<file path="src/rtl/cpu_pkg.sv">
// Shared CPU definitions: stack sequencer states/ops, interrupt vector default,
// and {C,N,Z} flag bit positions.
package cpu_pkg;

  typedef enum logic [3:0] {
    ST_IDLE,
    ST_PUSH_PCH,
    ST_PUSH_PCL,
    ST_PUSH_FLG,
    ST_POP_FLG,
    ST_POP_PCL,
    ST_POP_PCH,
    ST_VEC_H,
    ST_VEC_L,
    ST_LOAD
  } stack_seq_state_t;

  typedef enum logic [1:0] {
    OP_CALL,
    OP_RET,
    OP_RTI,
    OP_INT
  } stack_seq_op_t;

  localparam int unsigned INT_VEC_ADDR_DFLT = 0;

  localparam int FLAGS_W = 3;
  localparam int FLAG_Z  = 0;
  localparam int FLAG_N  = 1;
  localparam int FLAG_C  = 2;

endpackage

</file>
<file path="src/rtl/stack_sequencer.sv">
// CALL/RET/RTI/interrupt-entry stack sequencer; owns the data-memory port while busy.
// Define STACK_SEQ_FLAGS_SAVE_EN to push flags on interrupt entry and pop them on RTI.
module stack_sequencer
  import cpu_pkg::*;
#(
  parameter int unsigned      PC_W         = 32,
  parameter int unsigned      DATA_W       = 16,
  parameter logic [PC_W-1:0]  INT_VEC_ADDR = PC_W'(INT_VEC_ADDR_DFLT)
) (
  input  logic                clk,
  input  logic                reset,
  input  logic                call,
  input  logic                ret,
  input  logic                rti,
  input  logic                int_req,
  input  logic [PC_W-1:0]     pc_in,
  input  logic [PC_W-1:0]     target_in,
  input  logic [FLAGS_W-1:0]  flags_in,
  input  logic [PC_W-1:0]     sp_in,
  input  logic                mem_ready,
  input  logic [DATA_W-1:0]   mem_rdata,
  output logic                busy,
  output logic                mem_req,
  output logic                mem_we,
  output logic [PC_W-1:0]     mem_addr,
  output logic [DATA_W-1:0]   mem_wdata,
  output logic                sp_we,
  output logic [PC_W-1:0]     sp_next,
  output logic                pc_load,
  output logic [PC_W-1:0]     pc_out,
  output logic                flags_load,
  output logic [FLAGS_W-1:0]  flags_out,
  output logic                int_ack
);

  localparam logic [PC_W-1:0] ONE = PC_W'(1);

`ifdef STACK_SEQ_FLAGS_SAVE_EN
  localparam stack_seq_state_t RTI_FIRST    = ST_POP_FLG;
  localparam stack_seq_state_t INT_AFTER_PC = ST_PUSH_FLG;
  localparam bit               FLAGS_SAVE   = 1'b1;
`else
  localparam stack_seq_state_t RTI_FIRST    = ST_POP_PCL;
  localparam stack_seq_state_t INT_AFTER_PC = ST_VEC_H;
  localparam bit               FLAGS_SAVE   = 1'b0;
`endif

  stack_seq_state_t    state_q, state_d;
  stack_seq_op_t       op_q, op_d;
  logic                int_pending_q, int_pending_d;
  logic [PC_W-1:0]     ret_pc_q, ret_pc_d;
  logic [PC_W-1:0]     tgt_q, tgt_d;
  logic [PC_W-1:0]     sp_cur_q, sp_cur_d;
  logic [FLAGS_W-1:0]  flags_q, flags_d;

  logic                step_req, step_we, step_vec, step_done;
  logic [PC_W-1:0]     step_addr, step_sp;
  logic [DATA_W-1:0]   step_wdata;
  logic                start_int;

  // Memory step handshake: address/data are a pure function of state, so they
  // hold steady through mem_ready=0 cycles.
  always_comb begin : mem_step
    step_req   = 1'b0;
    step_we    = 1'b0;
    step_vec   = 1'b0;
    step_addr  = '0;
    step_wdata = '0;
    step_sp    = sp_cur_q;
    case (state_q)
      ST_PUSH_PCH: begin
        step_req   = 1'b1;
        step_we    = 1'b1;
        step_addr  = sp_cur_q;
        step_wdata = ret_pc_q[PC_W-1:DATA_W];
        step_sp    = sp_cur_q - ONE;
      end
      ST_PUSH_PCL: begin
        step_req   = 1'b1;
        step_we    = 1'b1;
        step_addr  = sp_cur_q;
        step_wdata = ret_pc_q[DATA_W-1:0];
        step_sp    = sp_cur_q - ONE;
      end
      ST_PUSH_FLG: begin
        step_req   = 1'b1;
        step_we    = 1'b1;
        step_addr  = sp_cur_q;
        step_wdata = {{(DATA_W-FLAGS_W){1'b0}}, flags_q};
        step_sp    = sp_cur_q - ONE;
      end
      ST_POP_FLG, ST_POP_PCL, ST_POP_PCH: begin
        step_req   = 1'b1;
        step_addr  = sp_cur_q + ONE;
        step_sp    = sp_cur_q + ONE;
      end
      ST_VEC_H: begin
        step_req   = 1'b1;
        step_vec   = 1'b1;
        step_addr  = INT_VEC_ADDR;
      end
      ST_VEC_L: begin
        step_req   = 1'b1;
        step_vec   = 1'b1;
        step_addr  = INT_VEC_ADDR + ONE;
      end
      default: ;
    endcase
    step_done = step_req & mem_ready;
  end

  always_comb begin : seq_next
    state_d   = state_q;
    op_d      = op_q;
    ret_pc_d  = ret_pc_q;
    tgt_d     = tgt_q;
    sp_cur_d  = sp_cur_q;
    flags_d   = flags_q;
    start_int = 1'b0;
    case (state_q)
      ST_IDLE: begin
        if (int_pending_q || rti || ret || call) begin
          ret_pc_d = pc_in;
          tgt_d    = target_in;
          sp_cur_d = sp_in;
          flags_d  = flags_in;
        end
        if (int_pending_q) begin
          start_int = 1'b1;
          op_d      = OP_INT;
          state_d   = ST_PUSH_PCH;
        end else if (rti) begin
          op_d    = OP_RTI;
          state_d = RTI_FIRST;
        end else if (ret) begin
          op_d    = OP_RET;
          state_d = ST_POP_PCL;
        end else if (call) begin
          op_d    = OP_CALL;
          state_d = ST_PUSH_PCH;
        end
      end
      ST_LOAD: state_d = ST_IDLE;
      default: begin
        if (step_done) begin
          if (!step_vec) sp_cur_d = step_sp;
          case (state_q)
            ST_PUSH_PCH: state_d = ST_PUSH_PCL;
            ST_PUSH_PCL: state_d = (op_q == OP_INT) ? INT_AFTER_PC : ST_LOAD;
            ST_PUSH_FLG: state_d = ST_VEC_H;
            ST_POP_FLG: begin
              flags_d = mem_rdata[FLAGS_W-1:0];
              state_d = ST_POP_PCL;
            end
            ST_POP_PCL: begin
              tgt_d[DATA_W-1:0] = mem_rdata;
              state_d           = ST_POP_PCH;
            end
            ST_POP_PCH: begin
              tgt_d[PC_W-1:DATA_W] = mem_rdata;
              state_d              = ST_LOAD;
            end
            ST_VEC_H: begin
              tgt_d[PC_W-1:DATA_W] = mem_rdata;
              state_d              = ST_VEC_L;
            end
            ST_VEC_L: begin
              tgt_d[DATA_W-1:0] = mem_rdata;
              state_d           = ST_LOAD;
            end
            default: state_d = ST_IDLE;
          endcase
        end
      end
    endcase
    // A request landing in the same cycle the previous one is taken stays pending.
    int_pending_d = int_req | (int_pending_q & ~start_int);
  end

  always_ff @(posedge clk) begin
    if (reset) begin
      state_q       <= ST_IDLE;
      op_q          <= OP_CALL;
      int_pending_q <= 1'b0;
      ret_pc_q      <= '0;
      tgt_q         <= '0;
      sp_cur_q      <= '0;
      flags_q       <= '0;
    end else begin
      state_q       <= state_d;
      op_q          <= op_d;
      int_pending_q <= int_pending_d;
      ret_pc_q      <= ret_pc_d;
      tgt_q         <= tgt_d;
      sp_cur_q      <= sp_cur_d;
      flags_q       <= flags_d;
    end
  end

  // Outputs are gated by reset so an aborted sequence emits no strobes.
  always_comb begin : outputs
    busy       = 1'b0;
    mem_req    = 1'b0;
    mem_we     = 1'b0;
    mem_addr   = '0;
    mem_wdata  = '0;
    sp_we      = 1'b0;
    sp_next    = '0;
    pc_load    = 1'b0;
    pc_out     = '0;
    flags_load = 1'b0;
    flags_out  = '0;
    int_ack    = 1'b0;
    if (!reset) begin
      busy       = (state_q != ST_IDLE);
      mem_req    = step_req;
      mem_we     = step_we;
      mem_addr   = step_addr;
      mem_wdata  = step_wdata;
      sp_we      = step_done & ~step_vec;
      sp_next    = sp_we ? step_sp : '0;
      pc_load    = (state_q == ST_LOAD);
      pc_out     = pc_load ? tgt_q : '0;
      flags_load = FLAGS_SAVE && pc_load && (op_q == OP_RTI);
      flags_out  = flags_load ? flags_q : '0;
      int_ack    = (state_q == ST_IDLE) && int_pending_q;
    end
  end

endmodule

</file>
<file path="config.mk">
export PLATFORM = asap7
export DESIGN_NAME = stack_sequencer
export DESIGN_NICKNAME = d
export VERILOG_FILES = /design/src/rtl/cpu_pkg.sv /design/src/rtl/stack_sequencer.sv
export SDC_FILE = /design/constraint.sdc
export NUM_CORES = 1
export LEC_CHECK = 0
export BUFFER_PORTS_ARGS = -buffer_cell BUFx4_ASAP7_75t_R
export CAP_MARGIN = 10
export CORE_ASPECT_RATIO = 1.75
export CORE_MARGIN = 1.5
export CORE_UTILIZATION = 30
export CORNER = TC
export DETAILED_ROUTE_END_ITERATION = 7
export PLACE_DENSITY_LB_ADDON = 0.05
export SLEW_MARGIN = 20
export SYNTH_ARGS = -nofsm -noshare
export SYNTH_HDL_FRONTEND = slang
export SYNTH_SLANG_ARGS = --single-unit
</file>
<file path="constraint.sdc">
# times in ps, capacitances in fF
create_clock -name clk -period 520 [get_ports clk]
set_clock_uncertainty 5 [all_clocks]
set_input_delay 26 -clock clk [delete_from_list [all_inputs] [get_ports clk]]
set_output_delay 26 -clock clk [all_outputs]
set_load 1 [all_outputs]
</file>
# Word-level counts from Yosys, hierarchy flattened
# Cells that the tools add are included.
word_totals:
  regBits: 106
  out_inout_bits: 122
  in_bits: 122
  wordCells: 101
classes:
  reduce_logical: 26
  mux: 45
  addsub: 2
  bitwise: 7
  n_eq_ne: 13
ops:
  columns: ["cell", "n"]
  rows:
  - ["$mux 32", 10]
  - ["$pmux 32 s2", 3]
  - ["$pmux 32 s3", 1]
  - ["$mux 16", 3]
  - ["$pmux 16 s3", 1]
  - ["$add 32x1->32 const B", 1]
  - ["$sub 32x1->32 const B", 1]
  - ["$pmux 4 s7", 1]
  - ["$mux 4", 6]
  - ["$eq 4x3->1 const B", 4]
  - ["$reduce_and 4->1", 4]
  - ["$mux 1", 11]
  - ["$mux 3", 3]
  - ["$eq 4x2->1 const B", 2]
  - ["$eq 4x4->1 const B", 2]
  - ["$mux 2", 4]
  - ["$pmux 4 s2", 1]
  - ["$reduce_bool 2->1", 4]
  - ["$reduce_bool 4->1", 2]
  - ["$reduce_or 2->1", 4]
  - ["$reduce_or 8->1", 1]
  - ["$pmux 3 s2", 1]
  - ["$reduce_and 2->1", 3]
  - ["$reduce_or 3->1", 2]
  - ["12 further kinds", 18]

# Longest topological paths before layout
# Gate-level depths: netlist of the first run.
logic_depth:
  ltp_word: 7
  depth_mapped: 9

# Worst setup path after synthesis of the first run
# Ideal clock, no wire load.
synth_timing:
  kind: "flip-flop to output port"
  start: "register sp_cur_q[5]"
  end: "output port sp_next[29]"
  arrival_ps: 332.8
  path_buffers: 2
  stages_incl_launch_ff: 9
  path_slack_ps: 156.2
  path_cell_list: "DFFHQNx1 BUFx6f OR5x2 OR3x2 BUFx2 OR4x1 AND3x1 OR3x1 AND2x2"
synth_via:
  elab_chain_cells: 4
  word_cells_on_any_way: 5
synth_lines:
  columns: ["element", "line_no", "source"]
  rows:
  - ["start, declared", "stack_sequencer.sv:53", "logic [PC_W-1:0] sp_cur_q, sp_cur_d;"]
  - ["start signal, assigned", "stack_sequencer.sv:195", "sp_cur_q <= sp_cur_d;"]
  - ["$sub 32x1->32 or $add 32x1->32 (tied branches)", null, null]
  - ["$pmux 32 s2 *", "stack_sequencer.sv:70", "case (state_q)"]
  - ["$mux 32 *", "stack_sequencer.sv:221", "sp_next = sp_we ? step_sp : '0;"]
  - ["$mux 32 *", "stack_sequencer.sv:214", "if (!reset) begin"]
  - ["end, declared", "stack_sequencer.sv:28", "output logic [PC_W-1:0] sp_next,"]
# Mark *: on every way between the ends. The rest lies on a longest branch, timed or not.

# Worst setup path in the final report of the first run
layout_timing:
  start: "register sp_cur_q[1]"
  end: "output port sp_next[31]"
# The elaborated chain is that of the path after synthesis.

==> metrics.txt, run 1 <==
outcome=finished clean; Gate Count Post-Synth=1044; nets=1377; Clock Latency Late Sink=61 ps; Ant. Diodes=0; CTS Buf Count=9; post-synth top area share=0.252; post-synthesis sequential area ratio=0.252; detailed placement HPWL=3120 um; multi-input combinational cell area=80.8 um^2; Synth Flop Type=DFFHQNx1; post-synthesis xor/xnor area fraction=0.0171; maximum clock path buffer count=2; fmax=1990 MHz; initial DRC count=244; number of remaining DRC errors=0; Routed WL=4130 um; Worst VDD drop=3890 uV; biggest cell delay along the critical path=85 ps; RSZ-0062 raised after global routing=no; setup TNS=0 ps; # port buffers=239; top cells by area, synth=DFFHQNx1 (25%), OA211x2 (9.4%), NAND2x1 (7.1%); Worst Setup End Kind=output pin; MaxCap Viol Count=0; worst slack, placed=89.5 ps; Yosys cell types=49; Clk Tree Root Cell=BUFx8; GP Congestion=0.584; DR vias/cell=7.36; Syn. warnings=1; register bit count reported by yosys=106; ys async rst share=0; Max Slew Vio Count=0; Hold/Removal Path Class=in2reg; Post-DRT Antenna Nets=0; chip height=29.7 um; Via Count=10700; synthesized area=123 um^2; # hold bufs at CTS=36; Compound-Gate Fraction of Synth Area=0.301; Num Clock Sinks=106; vias in the first global route=9933; Total GRT Usage=0.0884; post-synthesis simple-gate area fraction=0.341; max_slew headroom=0.369; post-DR wirelength/cell=2.84 um; Post-CTS Setup Bufs=0; Critical Path AT=471 ps; grt total ovfl=0; die area=544 um^2; area grow syn2layout=25.1%; largest net degree at the start of global routing=87; adder and majority gate portion of the synthesized area=0; CORE AREA=403 um^2; CP cell instances=OR3x1 -> OR3x2 -> OR5x2 -> XNOR2x1 -> OA211x2 -> BUFx4; Rows=98; Slowest cell on crit path=DFFHQNx1; Max FO, Critical Path=17; Crit path required time=489 ps; Fin. Hold Viols=0; post-layout min period=502 ps; DR pass1 iterations=4; Leakage=0.147 uW; Tcrit/Tclk final=0.966; share of cells above drive strength 1=0.472; final setup fails=0; cell taking the most area after synthesis=DFFHQNx1; main combinational cell family by area after synthesis=simple AND/OR/NAND/NOR gates; Worst Tran Pin Value=202 ps; Mean Syn Cell Area=0.117 um^2; setup ws final=17.7 ps; Filler cells=2094; crit path launch type=register; CTS tree=done; Die X=18.3 um; Storage cell area=30.9 um^2; clock transition at the registers of the reported paths=25 ps; Setup CP Type=reg2out; Starting Density=0.304; first-pass GRT wire length=6030 um; H-tree Lvls=3; PD cells=14300 nW/um^2; post-CTS sizing=0; Ports=244
-- path summary, 6_finish.rpt --
check,start,end,slack (ps),cells past startpoint
max,sp_cur_q[1],sp_next[31],18,6
min,sp_in[14],sp_cur_q[14],4,3
max reg2reg,state_q[2],tgt_q[6],98,8
min reg2reg,op_q[0],op_q[0],61,1
-- cell usage after synthesis, types with 2 or more instances --
cell type	number
AO221x1	8
AO221x2	2
NAND2x1	99
OA21x2	36
OR3x2	2
AOI211x1	10
OR4x1	15
XNOR2x2	11
AO21x1	96
OA31x2	3
BUFx3	6
NOR3x1	7
NAND3x1	15
AND4x1	30
OR4x2	3
OA211x2	99
AO32x1	14
AO22x1	4
AND5x1	8
DFFHQNx1	106
OR3x1	55
INVx1	45
OAI21x1	8
AND4x2	2
BUFx6f	7
AO31x2	3
OR5x2	3
AND2x2	84
BUFx2	95
AND3x1	38
OR2x2	13
OAI22x1	21
NOR2x1	65
AOI21x1	16
-- registers in the layout, summed over array words and instances, names as in the netlist --
register and cells:
flags_q 3, int_pending_q 1, op_q 2, ret_pc_q 32, sp_cur_q 32, state_q 4
tgt_q 32
-- stage by stage --
stage                     hold slack [ps]  cells   util  total power [uW]  area [um^2]
after floorplan                      29.1   1047      -              1760          123
final                                3.88   1456  0.381              2200          153
after CTS                           0.441   1456  0.381              2220          153
after detailed placement             57.1   1404  0.366              2010          147
after global routing                0.464   1456  0.381              2300          153
after global placement               56.6   1404  0.366              2010          147
-- layer usage --
metal	part of all wire	wire [um]	global-route usage	vias up
M7	0	0	0	-
M6	0	0	0	0
M5	0.030	124	0.0219	2
M4	0.11	456	0.0486	120
M3	0.50	2060	0.185	569
M2	0.36	1500	0.174	5854
M1	-	-	-	4165
-- layout by cell type, fill, tap and decap left out, types with 8 or more instances in the layout --
| cell type | netlist | final |
|---|---|---|
| AOI211x1 | 10 | 10 |
| BUFx8 | 1 | 9 |
| NAND2x1 | 99 | 99 |
| AND4x1 | 30 | 30 |
| NOR2x1 | 65 | 65 |
| AND5x1 | 8 | 8 |
| AND3x1 | 38 | 38 |
| BUFx2 | 95 | 37 |
| INVx1 | 45 | 44 |
| BUFx4 | 0 | 239 |
| OR3x1 | 55 | 55 |
| NAND3x1 | 15 | 15 |
| AND2x2 | 84 | 84 |
| AO21x1 | 96 | 95 |
| OA211x2 | 99 | 99 |
| BUFx3 | 6 | 26 |
| OR4x1 | 15 | 15 |
| AOI21x1 | 16 | 16 |
| XNOR2x2 | 11 | 11 |
| OR2x2 | 13 | 13 |
| OA21x2 | 36 | 36 |
| AO221x1 | 8 | 8 |
| DFFHQNx1 | 106 | 106 |
| OAI22x1 | 21 | 21 |
| OAI21x1 | 8 | 8 |
| AO32x1 | 14 | 14 |
-- power by group --
| part | switching (uW) | internal (uW) |
|---|---|---|
| sequential | 130 | 434 |
| combinational | 751 | 677 |
| clock | 104 | 106 |
-- critical path, delay by kind of cell, from the launching register on --
kind	cells	cell delay, ps
AND/OR/NAND/NOR	3	225
flip-flops	1	85
AO/OA/AOI/OAI	1	34
buffers and inverters	1	29
XOR/XNOR	1	27
-- cells by family (layout without fill, tap and decap cells) --
logic type,count (synthesis),after routing
simple gates,444,444
flops,106,106
buf+inv,156,369
compound gates,324,324
xor+xnor,13,13
other cells,1,4
-- layout make-up --
cell class | instances | area share
tap | 196 | 0.0372
tie | 4 | 0.00114
clock buffer | 12 | 0.0164
sequential | 106 | 0.201
clock inverter | 4 | 0.00627
inverter | 46 | 0.0140
multi-input combinational | 781 | 0.527
timing repair buffer | 307 | 0.197
No activity file was read; power rests on OpenSTA's default activity.
==> run 2: changes to the inputs <==
--- a/config.mk
+++ b/config.mk
@@ -7,6 +7,8 @@
 export LEC_CHECK = 0
 export BUFFER_PORTS_ARGS = -buffer_cell BUFx4_ASAP7_75t_R
 export CAP_MARGIN = 10
+export CELL_PAD_IN_SITES_DETAIL_PLACEMENT = 0
+export CELL_PAD_IN_SITES_GLOBAL_PLACEMENT = 1
 export CORE_ASPECT_RATIO = 1.75
 export CORE_MARGIN = 1.5
 export CORE_UTILIZATION = 30
==> run 2 against run 1 <==
- routed wire length increased by 1.7%
- sequential cell count stayed put
- first-iteration DRC count decreased by 40%
- power fell by 0.58%
- cell count barely moved
- non-clock buffer count increased by 1
- register-to-register slack improved by 4 ps
- via count up 0.11%
- cell area is 0.24% lower
- setup slack better by 3.7 ps
- global-route usage is 0.23 points higher
- critical endpoint unchanged
- largest cell class unchanged
- largest power group unchanged
==> metrics.txt, run 2 (synthesis gave the netlist of run 1 again) <==
outcome=finished clean (unchanged); grt total ovfl=0 (unchanged); Seq pwr share=0.259 (was 0.256); power share of the clock group=0.090 (was 0.095); Worst Setup End Kind=output pin (unchanged); commonest non-fill, non-tap cell in the layout=BUFx4 (unchanged); Rows=98 (unchanged); maximum clock path buffer count=2 (unchanged); largest net degree at the start of global routing=74 (was 87); post-DR wirelength/cell=2.88 um (was 2.84 um); # port buffers=239 (unchanged); Clk Tree Root Cell=BUFx8 (unchanged); Num Clock Sinks=106 (unchanged); fmax=2010 MHz (was 1990 MHz); RR Startpoint=state_q[2] (unchanged); Routed WL=4200 um (was 4130 um); PD cells=14300 nW/um^2 (about the same); Ant. Diodes=0 (unchanged); chip height=29.7 um (unchanged); crit path launch type=register (unchanged); CTS Buf Count=9 (unchanged); Worst Tran Pin Value=189 ps (was 202 ps); Clock Latency Late Sink=60 ps (was 61 ps); Setup CP Type=reg2out (unchanged); Hold/Removal Path Class=in2reg (unchanged); GP Congestion=0.576 (was 0.584); vias in the first global route=10200 (was 9933); Ports=244 (unchanged); Hold Path Stages=3 (unchanged); post-layout min period=499 ps (was 502 ps); area grow syn2layout=24.8% (was 25.1%); Die X=18.3 um (unchanged); DR WL M4=413 um (was 456 um); H-tree Lvls=3 (unchanged); setup TNS=0 ps (unchanged); detailed placement HPWL=3190 um (was 3120 um); placed cell area=147 um^2 (about the same); multi-input combinational cell area=80.8 um^2 (unchanged); R2R Setup Slk=102 ps (was 98 ps); Fin Hold WS=4.70 ps (was 3.88 ps); FF-to-FF path depth=8 (unchanged); Max FO, Critical Path=17 (unchanged); Via Count=10700 (about the same); Worst Hold Endpoint=sp_cur_q[19] (was sp_cur_q[14]); DR pass1 iterations=4 (unchanged); final setup fails=0 (unchanged); max_slew headroom=0.409 (was 0.369); Filler cells=2171 (was 2094); Largest regs=ret_pc_q (32), sp_cur_q (32), tgt_q (32) (unchanged); CORE AREA=403 um^2 (unchanged); Starting Density=0.304 (unchanged); Overall Power=2190 uW (was 2200 uW); Fin. Hold Viols=0 (unchanged); initial DRC count=147 (was 244); nets=1378 (was 1377); net load switching power=989 uW (was 986 uW); Tcrit/Tclk final=0.959 (was 0.966); fin area=153 um^2 (about the same); Int Pwr=1200 uW (was 1220 uW); clock transition at the registers of the reported paths=24 ps (was 25 ps); CTS tree=done (unchanged); Worst Hold Launch=sp_in[19] (was sp_in[14]); combinational share of power=0.651 (was 0.648); MaxCap Viol Count=0 (unchanged); share of cells above drive strength 1=0.473 (was 0.472); M3 wire len=2140 um (was 2060 um); Storage cell area=30.9 um^2 (unchanged); number of remaining DRC errors=0 (unchanged); switch share=0.452 (was 0.448); first-pass GRT wire length=6190 um (was 6030 um); most frequent cells in the layout=BUFx4 (239), DFFHQNx1 (106), NAND2x1 (99), OA211x2 (99), AO21x1 (95) (unchanged); Critical Path AT=468 ps (was 471 ps); DRT M2 WL=1500 um (about the same); Crit path required time=489 ps (about the same); Worst VDD drop=3540 uV (was 3890 uV); RSZ-0062 raised after global routing=no (unchanged); die area=544 um^2 (unchanged); Total GRT Usage=0.0907 (was 0.0884); Post-DRT Antenna Nets=0 (unchanged); DR vias/cell=7.36 (about the same); Leakage=0.147 uW (about the same); Max Slew Vio Count=0 (unchanged); reg2reg end=sp_cur_q[5] (was tgt_q[6])
-- run 2: changes by cell type in the layout (fill, tap and decap cells not counted), sizes merged --
| cell | previous run | this run |
|---|---|---|
| INV | 48 | 49 |
-- run 2: how the worst max path moves through the flow --
stage                      from     endpoint  slack [ps]
floorplan           sp_cur_q[5]  sp_next[29]         156
global placement    sp_cur_q[1]  sp_next[31]          96
detailed placement  sp_cur_q[1]  sp_next[31]          93
CTS                 sp_cur_q[1]  sp_next[31]          21
global route        sp_cur_q[1]  sp_next[31]           6
finish              sp_cur_q[1]  sp_next[31]          21
-- run 2: through the flow --
step / setup WS [ps] / instances / util
global route: 6.38 / 1457 / 0.380
global placement: 96.0 / 1404 / 0.365
floorplan: 156 / 1047 / -
CTS: 21.3 / 1456 / 0.380
detailed placement: 93.5 / 1404 / 0.365
finish: 21.4 / 1457 / 0.380
-- run 2: area by class of cell --
cell class,count,area share
multi-input combinational,781,0.528
sequential,106,0.202
timing repair buffer,308,0.197
tap,196,0.0373
clock buffer,11,0.0145
inverter,46,0.0140
clock inverter,5,0.00657
tie,4,0.00114
-- run 2: what timing repair did --
| item | in CTS | in global routing |
|---|---|---|
| hold buffers | 36 | 1 |
| setup buffers | 0 | 0 |
| endpoints found under the hold margin | 36 | 1 |
| gates resized for setup | 0 | 0 |
-- run 2: worst max-delay path, stage by stage, from the launching register on --
cell	delay [ps]
DFFHQNx1	84
OR3x1	70
OR3x2	75
OR5x2	77
XNOR2x1	27
OA211x2	34
BUFx4	29
-- run 2: metal layers --
layer	up-vias	share of wire	GRT usage
M5	2	0.035	0.0275
M4	108	0.098	0.0426
M2	5900	0.36	0.173
M6	0	0	0
M7	-	0	0
M3	544	0.51	0.197
M1	4168	-	-
-- run 2: power by group through the flow --
| stage | sequential (uW) | combinational (uW) | clock, uW |
|---|---|---|---|
| final | 567 | 1420 | 197 |
| after floorplan | 521 | 1240 | 0 |
| after CTS | 568 | 1440 | 202 |
| after global placement | 580 | 1430 | 0 |
| after global routing | 576 | 1500 | 208 |
| after detailed placement | 579 | 1430 | 0 |
==> run 3: changes to the inputs <==
--- a/config.mk
+++ b/config.mk
@@ -11,7 +11,7 @@
 export CELL_PAD_IN_SITES_GLOBAL_PLACEMENT = 1
 export CORE_ASPECT_RATIO = 1.75
 export CORE_MARGIN = 1.5
-export CORE_UTILIZATION = 30
+export CORE_UTILIZATION = 35
 export CORNER = TC
 export DETAILED_ROUTE_END_ITERATION = 7
 export PLACE_DENSITY_LB_ADDON = 0.05
==> run 3 against run 2 <==
- routed wire length is 3.9% lower
- cell area is 0.70% lower
- die area down 12%
- critical endpoint unchanged
- largest power group unchanged
==> metrics.txt, run 3 (synthesis gave the netlist of run 1 again) <==
outcome=finished clean (unchanged); post-CTS sizing=0 (unchanged); Largest regs=ret_pc_q (32), sp_cur_q (32), tgt_q (32) (unchanged); RR Startpoint=state_q[3] (was state_q[2]); CTS Buf Count=9 (unchanged); MaxCap Viol Count=0 (unchanged); reg2reg end=sp_cur_q[4] (was sp_cur_q[5]); global route hottest layer=M3 (unchanged); grt M2 use=0.195 (was 0.173); Worst Hold Launch=sp_in[18] (was sp_in[19]); H-tree Lvls=3 (unchanged); nets=1370 (was 1378); PD cells=14300 nW/um^2 (about the same); max_slew headroom=0.338 (was 0.409); crit path launch type=register (unchanged); Post-CTS Setup Bufs=0 (unchanged); Via Count=10900 (was 10700); post-DR wirelength/cell=2.81 um (was 2.88 um); # hold bufs at CTS=36 (unchanged); Num Clock Sinks=106 (unchanged); number of remaining DRC errors=0 (unchanged); M4 usage=0.0444 (was 0.0426); share of cells above drive strength 1=0.469 (was 0.473); biggest cell delay along the critical path=107 ps (was 84 ps); Worst VDD drop=3790 uV (was 3540 uV); Max FO, Critical Path=28 (was 17); Die X=17.2 um (was 18.3 um); Setup CP Type=reg2out (unchanged); FF-to-FF path depth=8 (unchanged); Worst Tran Pin Value=212 ps (was 189 ps); Tcrit/Tclk final=0.966 (was 0.959); Total GRT Usage=0.0990 (was 0.0907); commonest non-fill, non-tap cell in the layout=BUFx4 (unchanged); Fin. Hold Viols=0 (unchanged); detailed placement HPWL=3030 um (was 3190 um); area grow syn2layout=24.0% (was 24.8%); Crit path required time=489 ps (about the same); Fin Hold WS=3.63 ps (was 4.70 ps); DR pass1 iterations=4 (unchanged); Ant. Diodes=0 (unchanged); GP Congestion=0.575 (was 0.576); buffers plus inverters on the worst setup path=2 (was 1); chip height=27.8 um (was 29.7 um); initial DRC count=237 (was 147); RSZ-0062 raised after global routing=no (unchanged); clock transition at the registers of the reported paths=23 ps (was 24 ps); # port buffers=239 (unchanged); Max Slew Vio Count=0 (unchanged); Leakage=0.146 uW (was 0.147 uW); setup TNS=0 ps (unchanged); Overall Power=2180 uW (was 2190 uW); Rows=91 (was 98); final instance count without filler cells=1435 (was 1457); Hold Path Stages=3 (unchanged); CP delay by family, top=simple AND/OR/NAND/NOR gates (unchanged); Worst Hold Endpoint=sp_cur_q[18] (was sp_cur_q[19]); first-pass GRT wire length=5930 um (was 6190 um); Crit path depth=7 (was 6); final setup fails=0 (unchanged); fmax=1990 MHz (was 2010 MHz); R2R Setup Slk=90 ps (was 102 ps); M3 GRT Util=0.212 (was 0.197); CORE AREA=346 um^2 (was 403 um^2); Critical Path AT=471 ps (was 468 ps); Worst Setup End Kind=output pin (unchanged); Post-DRT Antenna Nets=0 (unchanged); die area=476 um^2 (was 544 um^2); post-layout min period=502 ps (was 499 ps); maximum clock path buffer count=2 (unchanged); Clock Latency Late Sink=61 ps (was 60 ps); CP cell instances=AND3x2 -> AND4x1 -> NOR3x1 -> NAND2x2 -> INVx8 -> OA211x2 -> BUFx4 (was OR3x1 -> OR3x2 -> OR5x2 -> XNOR2x1 -> OA211x2 -> BUFx4); placed insts=1382 (was 1404); Layout Utilization=0.439 (was 0.380); Clk Tree Root Cell=BUFx8 (unchanged); vias in the first global route=10000 (was 10200); Ports=244 (unchanged); CTS tree=done (unchanged); Critical Path Source=state_q[2] (was sp_cur_q[1]); grt total ovfl=0 (unchanged); largest net degree at the start of global routing=60 (was 74); Slowest cell on crit path=DFFHQNx1 (unchanged); Hold/Removal Path Class=in2reg (unchanged); Starting Density=0.354 (was 0.304); most frequent cells in the layout=BUFx4 (239), DFFHQNx1 (106), NAND2x1 (99), OA211x2 (99), AO21x1 (95) (unchanged); Routed WL=4040 um (was 4200 um); DR vias/cell=7.58 (was 7.36)
-- run 3: how the worst max path moves through the flow --
stage,end,slack (ps)
5_1_grt,sp_next[31],7
3_3_place_gp,sp_next[31],97
6_report,sp_next[31],18
2_1_floorplan,sp_next[29],156
4_1_cts,sp_next[31],22
3_5_place_dp,sp_next[31],92
-- run 3: where the power goes --
part / total, uW / internal, uW / switching, uW
Combinational: 1410 / 672 / 740
Clock: 189 / 87.9 / 101
Sequential: 576 / 434 / 142
Total: 2180 / 1190 / 983
-- run 3: worst min-delay path, cell delays in order --
cell,delay [ps]
BUFx4,22
AND4x1,15
AO221x1,21
-- run 3: final cells by class --
cell class / count / area [um^2]
Clock buffer: 11 / 2.08
Clock inverter: 5 / 0.991
Fill cell: 1872 / 194
Inverter: 46 / 2.14
Multi-Input combinational cell: 781 / 80.8
Sequential cell: 106 / 30.9
Tap cell: 182 / 5.31
Tie cell: 4 / 0.175
Timing Repair Buffer: 300 / 29.6
-- run 3: per-stage QoR --
| step | instance area, um^2 | setup slack, ps |
|---|---|---|
| after floorplan | 123 | 156 |
| after global placement | 146 | 96.7 |
| after detailed placement | 146 | 92.2 |
| after CTS | 152 | 22.1 |
| after global routing | 152 | 7.39 |
| final | 152 | 17.9 |
-- run 3: metal layers --
metal	up-vias	routed length, um
M5	0	161
M6	0	0
M2	5982	1450
M3	616	2040
M1	4152	-
M4	130	389
M7	-	0
